**src/rtl/cpu_parameters.sv**
```systemverilog
// Shared CPU-wide constants and types: data width, writeback port indices and
// the writeback buffer entry layout.
package cpu_parameters;

  localparam int xlen = 32;

  localparam int WB_ALU = 0;
  localparam int WB_LSU = 1;
  localparam int WB_MDU = 2;

  typedef struct packed {
    logic            v;
    logic [4:0]      rd;
    logic [xlen-1:0] data;
  } wb_entry_t;

endpackage

```
**src/rtl/rr_arbiter.sv**
```systemverilog
// Combinational round-robin arbiter: picks the first requester above the last
// granted index (wrapping), returning a one-hot grant.
module rr_arbiter #(
  parameter int NUM_PORTS = 3,
  parameter int PTR_W     = (NUM_PORTS > 1) ? $clog2(NUM_PORTS) : 1
) (
  input  logic [NUM_PORTS-1:0] req,
  input  logic [PTR_W-1:0]     last_grant,
  output logic [NUM_PORTS-1:0] grant
);

  logic found;
  int   idx;

  // Scan starts one past last_grant so the previous winner is considered last.
  always_comb begin
    grant = '0;
    found = 1'b0;
    idx   = 0;
    for (int i = 1; i <= NUM_PORTS; i++) begin
      idx = (int'(last_grant) + i) % NUM_PORTS;
      if (!found && req[idx]) begin
        grant[idx] = 1'b1;
        found      = 1'b1;
      end
    end
  end

endmodule

```
**src/rtl/writeback_arbiter.sv**
```systemverilog
// Writeback arbiter: one result buffer per source port, round-robin retirement
// into the register file write port. Optional macro: WB_INSTRET_COUNTER_EN.
module writeback_arbiter
  import cpu_parameters::*;
#(
  parameter int NUM_PORTS = 3
) (
  input  logic                           clk,
  input  logic                           rst,
  input  logic [NUM_PORTS-1:0]           wb_v_i,
  output logic [NUM_PORTS-1:0]           wb_ready_o,
  input  logic [NUM_PORTS-1:0][4:0]      wb_rd_i,
  input  logic [NUM_PORTS-1:0][xlen-1:0] wb_data_i,
  input  logic                           flush,
  output logic                           res_v,
  output logic [4:0]                     res_adr,
  output logic [xlen-1:0]                res_data,
  output logic                           instret_o
`ifdef WB_INSTRET_COUNTER_EN
  ,
  output logic [63:0]                    minstret_o
`endif
);

  localparam int PTR_W = (NUM_PORTS > 1) ? $clog2(NUM_PORTS) : 1;

  wb_entry_t              buf_q [NUM_PORTS];
  logic [NUM_PORTS-1:0]   buf_v;
  logic [NUM_PORTS-1:0]   rr_grant;
  logic [NUM_PORTS-1:0]   grant;
  logic [PTR_W-1:0]       last_grant;
  logic                   gnt_any;
  logic [PTR_W-1:0]       gnt_idx;
  logic [4:0]             gnt_rd;
  logic [xlen-1:0]        gnt_data;

  always_comb begin
    for (int p = 0; p < NUM_PORTS; p++) begin
      buf_v[p] = buf_q[p].v;
    end
  end

  rr_arbiter #(
    .NUM_PORTS (NUM_PORTS),
    .PTR_W     (PTR_W)
  ) u_rr_arbiter (
    .req        (buf_v),
    .last_grant (last_grant),
    .grant      (rr_grant)
  );

  // A flush cycle suppresses the grant so nothing retires while buffers drop.
  assign grant      = flush ? '0 : rr_grant;
  assign wb_ready_o = ~buf_v | grant;

  always_comb begin
    gnt_any  = |grant;
    gnt_idx  = '0;
    gnt_rd   = '0;
    gnt_data = '0;
    for (int p = 0; p < NUM_PORTS; p++) begin
      if (grant[p]) begin
        gnt_idx  = PTR_W'(p);
        gnt_rd   = buf_q[p].rd;
        gnt_data = buf_q[p].data;
      end
    end
  end

  always_ff @(posedge clk or posedge rst) begin
    if (rst) begin
      for (int p = 0; p < NUM_PORTS; p++) begin
        buf_q[p] <= '0;
      end
    end else begin
      for (int p = 0; p < NUM_PORTS; p++) begin
        if (flush) begin
          buf_q[p].v <= 1'b0;
        end else if (wb_v_i[p] && wb_ready_o[p]) begin
          buf_q[p] <= {1'b1, wb_rd_i[p], wb_data_i[p]};
        end else if (grant[p]) begin
          buf_q[p].v <= 1'b0;
        end
      end
    end
  end

  // Writes to x0 still retire, they just never assert the write strobe.
  always_ff @(posedge clk or posedge rst) begin
    if (rst) begin
      res_v      <= 1'b0;
      res_adr    <= '0;
      res_data   <= '0;
      instret_o  <= 1'b0;
      last_grant <= PTR_W'(NUM_PORTS - 1);
    end else if (gnt_any) begin
      res_v      <= (gnt_rd != 5'd0);
      res_adr    <= gnt_rd;
      res_data   <= gnt_data;
      instret_o  <= 1'b1;
      last_grant <= gnt_idx;
    end else begin
      res_v      <= 1'b0;
      instret_o  <= 1'b0;
    end
  end

`ifdef WB_INSTRET_COUNTER_EN
  always_ff @(posedge clk or posedge rst) begin
    if (rst) begin
      minstret_o <= '0;
    end else if (instret_o) begin
      minstret_o <= minstret_o + 64'd1;
    end
  end
`endif

endmodule

```
**config.mk**
```make
export PLATFORM = asap7
export DESIGN_NAME = writeback_arbiter
export DESIGN_NICKNAME = d
export VERILOG_FILES = /design/src/rtl/cpu_parameters.sv /design/src/rtl/rr_arbiter.sv /design/src/rtl/writeback_arbiter.sv
export SDC_FILE = /design/constraint.sdc
export NUM_CORES = 1
export LEC_CHECK = 0
export ABC_AREA = 1
export BUFFER_PORTS_ARGS = -buffer_cell BUFx4_ASAP7_75t_R
export CORE_MARGIN = 1
export CORE_UTILIZATION = 61
export CORNER = BC
export DETAILED_ROUTE_END_ITERATION = 12
export GPL_ROUTABILITY_DRIVEN = 0
export PLACE_DENSITY = 0.93
export SYNTH_ARGS = -nofsm -noshare
export SYNTH_HDL_FRONTEND = slang
export SYNTH_SLANG_ARGS = --single-unit
```
**constraint.sdc**
```tcl
# times in ps, capacitances in fF
create_clock -name clk -period 910 [get_ports clk]
set_input_delay 91 -clock clk [delete_from_list [all_inputs] [get_ports clk]]
set_output_delay 91 -clock clk [all_outputs]
set_load 5 [all_outputs]
```
==> impl_metrics.json, run 1 <==
{
  "status": "complete, no violations",
  "clockBufferDepth": 2,
  "setup_violations": 0,
  "async_flop_share": 1.00,
  "die_x_microns": 15.4,
  "rrSetupSlack_ps": 459,
  "hpwl_mm": 1.63,
  "grt_start_max_net_pins": 96,
  "post_cts_resized": 0,
  "p_leak_nw": 67.8,
  "synthFlopType": "DFFASRHQNx1",
  "timing.final.hold_violations": 0,
  "vias_per_cell": 6.76,
  "wirelength_mm": 2.34,
  "cts_tree": "built",
  "min-delay-start": "res_data[27]",
  "grt_pass1_vias": 7236,
  "htreeDepth": 4,
  "tightest_slew_ps": 198,
  "netlist_instances": 739,
  "required_ps": 819,
  "register_area_sq_um": 58.8,
  "slew_viol_final": 0,
  "synth_area_leader_cell": "DFFASRHQNx1",
  "pin_count": 159,
  "dr_total_vias": 7765,
  "rsz0062_at_grt": "no",
  "synth-compound-area-share": 0.185,
  "initial_core_util": 0.622,
  "yosys.area_share.simple": 0.197,
  "worst_slack_ps": 424,
  "synthTopCellsByArea": "DFFASRHQNx1 53%, NAND2x1 9.4%, OA21x2 6.8%",
  "wl_m4_microns": 331,
  "numCtsBuffers": 17,
  "fin_setup_tns_ps": 0,
  "timing.rr.start": "last_grant[0]",
  "yosys_warnings": 1,
  "cts.sinks": 155,
  "slowest_stage": "DFFASRHQNx1",
  "cap_viol_max_count": 0,
  "path_cells": "INVx3 -> NOR3x1 -> NOR2x1 -> NAND2x1 -> NOR2x1 -> AOI21x1 -> AOI21x1 -> BUFx3 -> INVx1 -> NAND2x1 -> BUFx4",
  "drtIter0Drc": 133,
  "r2r-end": "buf_q[8]",
  "synth_comb_area_leader": "simple AND/OR/NAND/NOR gates",
  "fin_worst_skew_ps": 4.27,
  "ir_worst_vdd_mv": 4.25,
  "min_path_cells": 1,
  "top_layer_used": "M5",
  "clk_pin_slew_ps": 13,
  "end_kind": "output pin",
  "multiInputGateArea_sq_um": 42.3,
  "final_nets": 1154,
  "dieArea_sq_um": 238,
  "synth_xor_area_frac": 0.00146,
  "wire_per_inst_microns": 2.04,
  "dr.pass1.iters": 4,
  "antenna_cells": 0,
  "route.m3.wl_mm": 1.16,
  "cts_root_buf": "BUFx4",
  "area_growth_pct": 25.5,
  "synthAdderAreaFrac": 0,
  "io_buffers": 158,
  "pwr_density_cell_mw_per_mm2": 9610,
  "postRouteAntennaNets": 0,
  "postCtsSetupRepairBufs": 0,
  "synth_cell_types": 31,
  "insertion_delay_ps": 62,
  "grt_overflow": 0,
  "relSlewSlack": 0.383,
  "post-place-ws_ps": 477,
  "final_common_cell": "BUFx4",
  "cpPeakStageDelay_ps": 72,
  "worstPathArrival_ps": 395,
  "hold_class": "reg2reg",
  "yosysSeqAreaShare": 0.533,
  "grtUsageTotal": 0.122,
  "crit_family": "buffers and inverters",
  "power_w": 0.00133,
  "critPathMaxFanout": 30,
  "synth_top_area_share": 0.533,
  "min_period_over_period": 0.535,
  "synth_seq_cells": 155,
  "coreArea_sq_um": 177,
  "drcViolationCount": 0,
  "syn_avg_cell_area_sq_um": 0.149,
  "die_height_microns": 15.4,
  "drive_above_1_share": 0.284,
  "max_freq_mhz": 2060,
  "reg2regPathDepth": 11,
  "holdBufCountCts": 0,
  "m2Wirelength_microns": 740,
  "worst-path-buf-inv": 4,
  "rows": 49,
  "nFillCells": 814,
  "critPathKind": "reg2out",
  "layout_common_cells": "159 x BUFx4, 155 x DFFASRHQNx1, 155 x TIEHIx1",
  "grt_pass1_wl_mm": 3.71,
  "netlist_area_sq_um": 110,
  "crit_path_start_kind": "flip-flop",
  "fin_crit_ps": 486,
  "hold_end": "res_data[27]"
}
## report_power, final
part / switching, W / internal (W)
sequential: 0.0000693 / 0.000408
combinational: 0.000353 / 0.000270
clock: 0.000106 / 0.000122
total: 0.000528 / 0.000801
## cell families after synthesis
group | count (synthesis)
and+or+nand+nor | 231
AOI/OAI and AO/OA | 189
buffers and inverters | 162
DFF | 155
xor gates and xnor gates | 1
other | 1
## routing by layer
metal	up-vias	track usage
M1	2778	-
M2	4178	0.283
M3	705	0.243
M4	104	0.0313
M5	0	0.0464
M6	0	0
M7	-	0
## final cells by class
type | count | share of cell area
well taps | 98 | 0.0207
clock inverters | 13 | 0.00812
inverters | 121 | 0.0393
clock buffers | 19 | 0.0269
repair buffers | 166 | 0.125
flip-flops and latches | 155 | 0.425
multi-input cells | 421 | 0.306
tie cells | 155 | 0.0490
## worst max path at each step
stage / startpoint / end / cells past startpoint
after floorplan: rst / last_grant[1] / 1
after global placement: last_grant[0] / wb_ready_o[2] / 10
after detailed placement: last_grant[0] / buf_q[8] / 11
after CTS: last_grant[0] / wb_ready_o[1] / 11
after global routing: last_grant[0] / wb_ready_o[1] / 11
final: last_grant[0] / wb_ready_o[1] / 11
## cell usage after synthesis (all sizes together) (2+ instances only)
master	number
NOR3	2
OAI21	7
AND3	26
OR5	2
NOR2	59
NAND2	128
INV	121
BUF	41
AOI221	4
OA221	4
NAND3	8
OAI22	2
AND2	4
OA21	73
AO21	69
AOI21	11
DFFASRHQN	155
AOI22	18
## flip-flops by register name (all words and copies together) (netlist names)
signal / cells
buf_q: 114
instret_o: 1
last_grant: 2
res_adr: 5
res_data: 32
res_v: 1
## per-stage QoR
stage	cells	instance area [sq um]	util	hold slack (ps)
2_1_floorplan	893	117	-	36.9
3_3_place_gp	1113	133	0.749	38.0
3_5_place_dp	1115	133	0.751	38.3
4_1_cts	1147	138	0.779	38.5
5_1_grt	1148	138	0.781	39.8
6_report	1148	138	0.781	38.8
No activity file was read; power rests on OpenSTA's default activity.
==> run 2: changes to the inputs <==
ABC_AREA = 0   (was 1)
CORE_UTILIZATION = 51   (was 61)
PLACE_DENSITY = 0.85   (was 0.93)
clock period = 435 ps   (was 910 ps; I/O delays follow)
==> run 2 against run 1 <==
  * First-iteration DRC count up 48%
  * Critical path depth down 6
  * Worst hold slack worse by 30 ps
  * Cell count down 1.6%
  * Area after synthesis down 7.6%
  * Register-to-register slack worse by 340 ps
  * Sequential share of layout area down 0.43 points
  * Final area up 1.0%
  * Flip-flop and latch count unchanged
  * Worst setup slack worse by 310 ps
  * Synthesized cell count down 19%
  * Core utilization down 7.5 points
==> impl_metrics.json, run 2 <==
{
  "numCtsBuffers": 17,
  "synthFlopType": "DFFASRHQNx1",
  "fin_worst_skew_ps": 4.63,
  "yosys.area_share.simple": 0.137,
  "hold_class": "in2reg",
  "htreeDepth": 4,
  "slowest_stage": "DFFASRHQNx1",
  "syn_avg_cell_area_sq_um": 0.170,
  "required_ps": 392,
  "yosys.cell_count.top_type": "DFFASRHQNx1",
  "io_buffers": 158,
  "end_kind": "output pin",
  "vias_per_cell": 6.58,
  "combPwrFrac": 0.334,
  "dr.pass1.iters": 3,
  "rsz0062_at_grt": "no",
  "die_height_microns": 16.1,
  "min_period_over_period": 0.746,
  "grt_overflow": 0,
  "synth-compound-area-share": 0.226,
  "dr_total_vias": 7431,
  "p_leak_nw": 68.4,
  "regMostFlops": "buf_q",
  "p_sw_frac": 0.335,
  "reg.largest.list": "buf_q (114), res_data (32), res_adr (5)",
  "synth_area_leader_cell": "DFFASRHQNx1",
  "wl_m4_microns": 249,
  "power_w": 0.00187,
  "place_inst": 984,
  "fin_setup_tns_ps": 0,
  "clockBufferDepth": 2,
  "drive_above_1_share": 0.496,
  "critPathKind": "reg2out",
  "crit_family": "buffers and inverters",
  "grt_pass1_wl_mm": 3.49,
  "cts_root_buf": "BUFx4",
  "worst-path-buf-inv": 2,
  "antenna_cells": 0,
  "relSlewSlack": 0.338,
  "tightest_slew_ps": 212,
  "critPathMaxFanout": 40,
  "max_freq_mhz": 3080,
  "layout_common_cells": "159 x BUFx4, 155 x DFFASRHQNx1, 155 x TIEHIx1",
  "path_cells": "OA211x2 -> OR4x2 -> BUFx3 -> NAND2x1 -> BUFx4",
  "route.m3.wl_mm": 1.16,
  "rows": 52,
  "grtUsageTotal": 0.104,
  "cap_viol_max_count": 0,
  "synth_comb_area_leader": "compound AO/OA/AOI/OAI gates",
  "drtIter0Drc": 197,
  "setup_violations": 0,
  "insertion_delay_ps": 63,
  "synth_seq_cells": 155,
  "yosys_warnings": 1,
  "p_seq_frac": 0.396,
  "clk_pin_slew_ps": 15,
  "power.share.clock": 0.270,
  "wirelength_mm": 2.24,
  "yosysSeqAreaShare": 0.577,
  "hpwl_mm": 1.41,
  "grt_pass1_vias": 6960,
  "reg2regPathDepth": 7,
  "grt_start_max_net_pins": 87,
  "wire_per_inst_microns": 1.98,
  "final_common_cell": "BUFx4",
  "netlist_instances": 600,
  "initial_core_util": 0.514,
  "postRouteAntennaNets": 0,
  "internal_power_w": 0.00124,
  "pwr_density_cell_mw_per_mm2": 13400,
  "area_growth_pct": 37.3,
  "switching_power_w": 0.000625,
  "slew_viol_final": 0,
  "dieArea_sq_um": 260,
  "cts.sinks": 155,
  "nFillCells": 893,
  "min_path_cells": 3,
  "worstPathArrival_ps": 281,
  "worst_slack_ps": 110,
  "status": "complete, no violations",
  "ir_worst_vdd_mv": 3.99,
  "final_cells": 1130,
  "synth_commonest_cells": "155 x DFFASRHQNx1, 143 x NAND2x1, 143 x OA21x2",
  "m2Wirelength_microns": 723,
  "fin_crit_ps": 325,
  "synth_top_area_share": 0.577,
  "cpPeakStageDelay_ps": 55,
  "final_nets": 1130,
  "synth_cell_types": 24,
  "async_flop_share": 1.00,
  "synthTopCellsByArea": "DFFASRHQNx1 58%, OA21x2 14%, NAND2x1 12%",
  "netlist_area_sq_um": 102,
  "coreArea_sq_um": 198,
  "cts_tree": "built",
  "crit_path_start_kind": "flip-flop",
  "drcViolationCount": 0,
  "largest_reg_flops": 114,
  "pin_count": 159,
  "synthAdderAreaFrac": 0,
  "die_x_microns": 16.1,
  "path_depth": 5,
  "post-place-ws_ps": 152,
  "timing.final.hold_violations": 0,
  "synth_xor_area_frac": 0
}
## run 2: repair_timing
action                                 in CTS  in global routing
endpoints found under the hold margin      89                 25
setup buffers                               0                  0
hold buffers                               89                 25
setup endpoints to repair                   0                  0
resized for setup                           0                  0
## run 2: worst register-to-register path, delay by kind of cell (launching register included)
kind	cells	stage delay, ps
AOI/OAI and AO/OA	1	19
buffers and inverters	2	54
and+or+nand+nor	4	174
DFF	1	54
## run 2: metrics by stage
step	hold WS [ps]	instance area, sq um	utilization
after floorplan	36.9	109	-
after global placement	38.0	125	0.632
after detailed placement	38.3	125	0.632
after CTS	0.0754	138	0.697
after global routing	7.34	140	0.706
final	9.07	140	0.706
## run 2: layout make-up
cell class / count / area, sq um / share of cell area
Timing Repair Buffer: 283 / 25.6 / 0.183
Sequential cell: 155 / 58.8 / 0.421
Tie cell: 155 / 6.78 / 0.0485
Clock buffer: 18 / 3.60 / 0.0258
Multi-Input combinational cell: 352 / 37.0 / 0.265
Tap cell: 104 / 3.03 / 0.0217
Clock inverter: 14 / 2.77 / 0.0198
Inverter: 49 / 2.23 / 0.0160
## run 2: cell families (layout without fill, tap and decap cells)
| family | Yosys count | count (layout) |
|---|---|---|
| other | 1 | 155 |
| DFF | 155 | 155 |
| and+or+nand+nor | 156 | 156 |
| AOI/OAI and AO/OA | 196 | 196 |
| buffers and inverters | 92 | 364 |
## run 2: path summary, 6_finish.rpt
path / start / to / slack (ps)
max in group asynchronous: rst / buf_q[57] / 294
max: last_grant[1] / wb_ready_o[1] / 110
max reg2reg: last_grant[1] / buf_q[91] / 118
min in group asynchronous: rst / buf_q[71] / 18
min: flush / buf_q[113] / 9
min reg2reg: res_data[11] / res_data[11] / 38
## run 2: layer usage
layer / vias up / part of all wire / GRT usage
M4: 113 / 0.11 / 0.0273
M2: 4078 / 0.32 / 0.235
M1: 2710 / - / -
M5: 0 / 0.046 / 0.0379
M3: 530 / 0.52 / 0.213
M6: 0 / 0 / 0
M7: - / 0 / 0
## run 2: power groups by stage
| stage | clock, W | combinational [W] | sequential, W |
|---|---|---|---|
| after floorplan | 0 | 0.000437 | 0.000741 |
| after global placement | 0 | 0.000594 | 0.000747 |
| after detailed placement | 0 | 0.000598 | 0.000748 |
| after CTS | 0.000508 | 0.000618 | 0.000738 |
| after global routing | 0.000524 | 0.000647 | 0.000744 |
| final | 0.000504 | 0.000624 | 0.000738 |
==> run 3: changes to the inputs <==
CORE_UTILIZATION = 56   (was 51)
PLACE_DENSITY = 0.88   (was 0.85)
clock period = 310 ps   (was 435 ps; I/O delays follow)
==> run 3 against run 2 <==
  * Global-route usage up 2.3 points
  * Sequential power rose by 41%
  * Flip-flop and latch count did not move
  * First-iteration DRC count is 28% higher
  * Final area increased by 5.7%
  * Die area is 7.9% lower
  * Core utilization increased by 12 points
  * Total power increased by 43%
  * Clock power rose by 39%
  * Critical path type unchanged
==> impl_metrics.json, run 3 (same netlist as run 2, synthesis figures left out) <==
{
  "status": "complete, no violations",
  "grt_overflow": 0,
  "final_nets": 1253,
  "rows": 49,
  "fin_worst_skew_ps": 4.02,
  "dr.pass1.iters": 4,
  "ir_worst_vdd_mv": 5.81,
  "die_height_microns": 15.5,
  "grt_pass1_wl_mm": 3.90,
  "final_area_sq_um": 148,
  "dr_total_vias": 8300,
  "hold_class": "in2reg",
  "end_kind": "output pin",
  "area_growth_pct": 45.1,
  "pin_count": 159,
  "fin_crit_ps": 287,
  "wirelength_mm": 2.58,
  "min_period_over_period": 0.926,
  "postRouteAntennaNets": 0,
  "timing.final.hold_violations": 0,
  "cts.sinks": 155,
  "nFillCells": 689,
  "largest_reg_flops": 114,
  "wl_m4_microns": 309,
  "setup_violations": 0,
  "drtIter0Drc": 253,
  "critPathKind": "reg2out",
  "route.m3.wl_mm": 1.39,
  "vias_per_cell": 6.66,
  "p_leak_nw": 74.5,
  "place_inst": 985,
  "drive_above_1_share": 0.550,
  "io_buffers": 158,
  "timing.hold.ws_ps": 2.07,
  "worst_slack_ps": 23.0,
  "clockBufferDepth": 2,
  "crit_path_start_kind": "flip-flop",
  "reg.largest.list": "buf_q (114), res_data (32), res_adr (5)",
  "wire_per_inst_microns": 2.07,
  "slew_viol_final": 0,
  "register_area_sq_um": 58.8,
  "critPathMaxFanout": 21,
  "post-place-ws_ps": 48.3,
  "fin_setup_tns_ps": 0,
  "initial_core_util": 0.572,
  "tightest_slew_ps": 116,
  "m2Wirelength_microns": 761,
  "layout_common_cells": "233 x BUFx2, 159 x BUFx4, 155 x DFFASRHQNx1, 155 x TIEHIx1",
  "htreeDepth": 4,
  "worstSetupStartpoint": "last_grant[1]",
  "numCtsBuffers": 17,
  "clk_pin_slew_ps": 12,
  "regMostFlops": "buf_q",
  "grt_pass1_vias": 7755,
  "placed_cell_area_sq_um": 126,
  "final_common_cell": "BUFx2",
  "worstPathArrival_ps": 256,
  "required_ps": 279,
  "insertion_delay_ps": 63,
  "relSlewSlack": 0.639,
  "cts_tree": "built",
  "dieArea_sq_um": 240,
  "multiInputGateArea_sq_um": 37.0,
  "timing.rr.start": "buf_q[75]",
  "hpwl_mm": 1.51,
  "min-delay-start": "wb_data_i[63]",
  "drcViolationCount": 0,
  "antenna_cells": 0,
  "final_cells": 1247,
  "cap_viol_max_count": 0,
  "post_cts_resized": 0,
  "cts_root_buf": "BUFx4",
  "coreArea_sq_um": 178,
  "rsz0062_at_grt": "no",
  "pwr_density_cell_mw_per_mm2": 18100,
  "die_x_microns": 15.5,
  "grt_start_max_net_pins": 52,
  "max_freq_mhz": 3480,
  "grtUsageTotal": 0.127
}
## run 3: layout make-up
| cell class | count | area share |
|---|---|---|
| clock buffer | 24 | 0.0298 |
| clock inverter | 8 | 0.00464 |
| inverter | 49 | 0.0151 |
| multi-input combinational | 352 | 0.250 |
| sequential | 155 | 0.398 |
| tap | 98 | 0.0194 |
| tie | 155 | 0.0459 |
| timing repair buffer | 406 | 0.237 |
## run 3: worst max-delay path, cell delays in order, from the launching register on
cell and delay, ps:
DFFASRHQNx1 54, INVx2 14, OR3x1 25, AO21x1 26, BUFx3 29, NAND2x1 15, BUFx4 24
## run 3: power by group
group / internal (W) / switching (W)
Combinational: 0.000478 / 0.000447
Sequential: 0.000927 / 0.000115
Clock: 0.000403 / 0.000299
## run 3: what timing repair did
action	in CTS	in global routing
setup buffers	0	0
hold endpoints to repair	149	40
hold buffers	190	40
## run 3: worst paths after layout
check | end | slack [ps] | cells after the start
setup / recovery | wb_ready_o[0] | 23 | 6
hold / removal | buf_q[69] | 2 | 3
setup reg to reg | res_data[10] | 36 | 6
hold reg to reg | res_data[0] | 39 | 1
max in group asynchronous | buf_q[19] | 213 | 5
min in group asynchronous | buf_q[47] | 9 | 4
## run 3: stage by stage
| step | util | power (W) |
|---|---|---|
| after global routing | 0.830 | 0.00273 |
| after detailed placement | 0.707 | 0.00190 |
| final | 0.830 | 0.00267 |
| after global placement | 0.707 | 0.00189 |
| after CTS | 0.813 | 0.00264 |
| after floorplan | - | 0.00165 |
## run 3: metal layers
layer / vias up / track usage / share of wire
M1: 2956 / - / -
M2: 4496 / 0.273 / 0.30
M3: 728 / 0.267 / 0.54
M4: 118 / 0.0357 / 0.12
M5: 2 / 0.0463 / 0.046
M6: 0 / 0 / 0
M7: - / 0 / 0
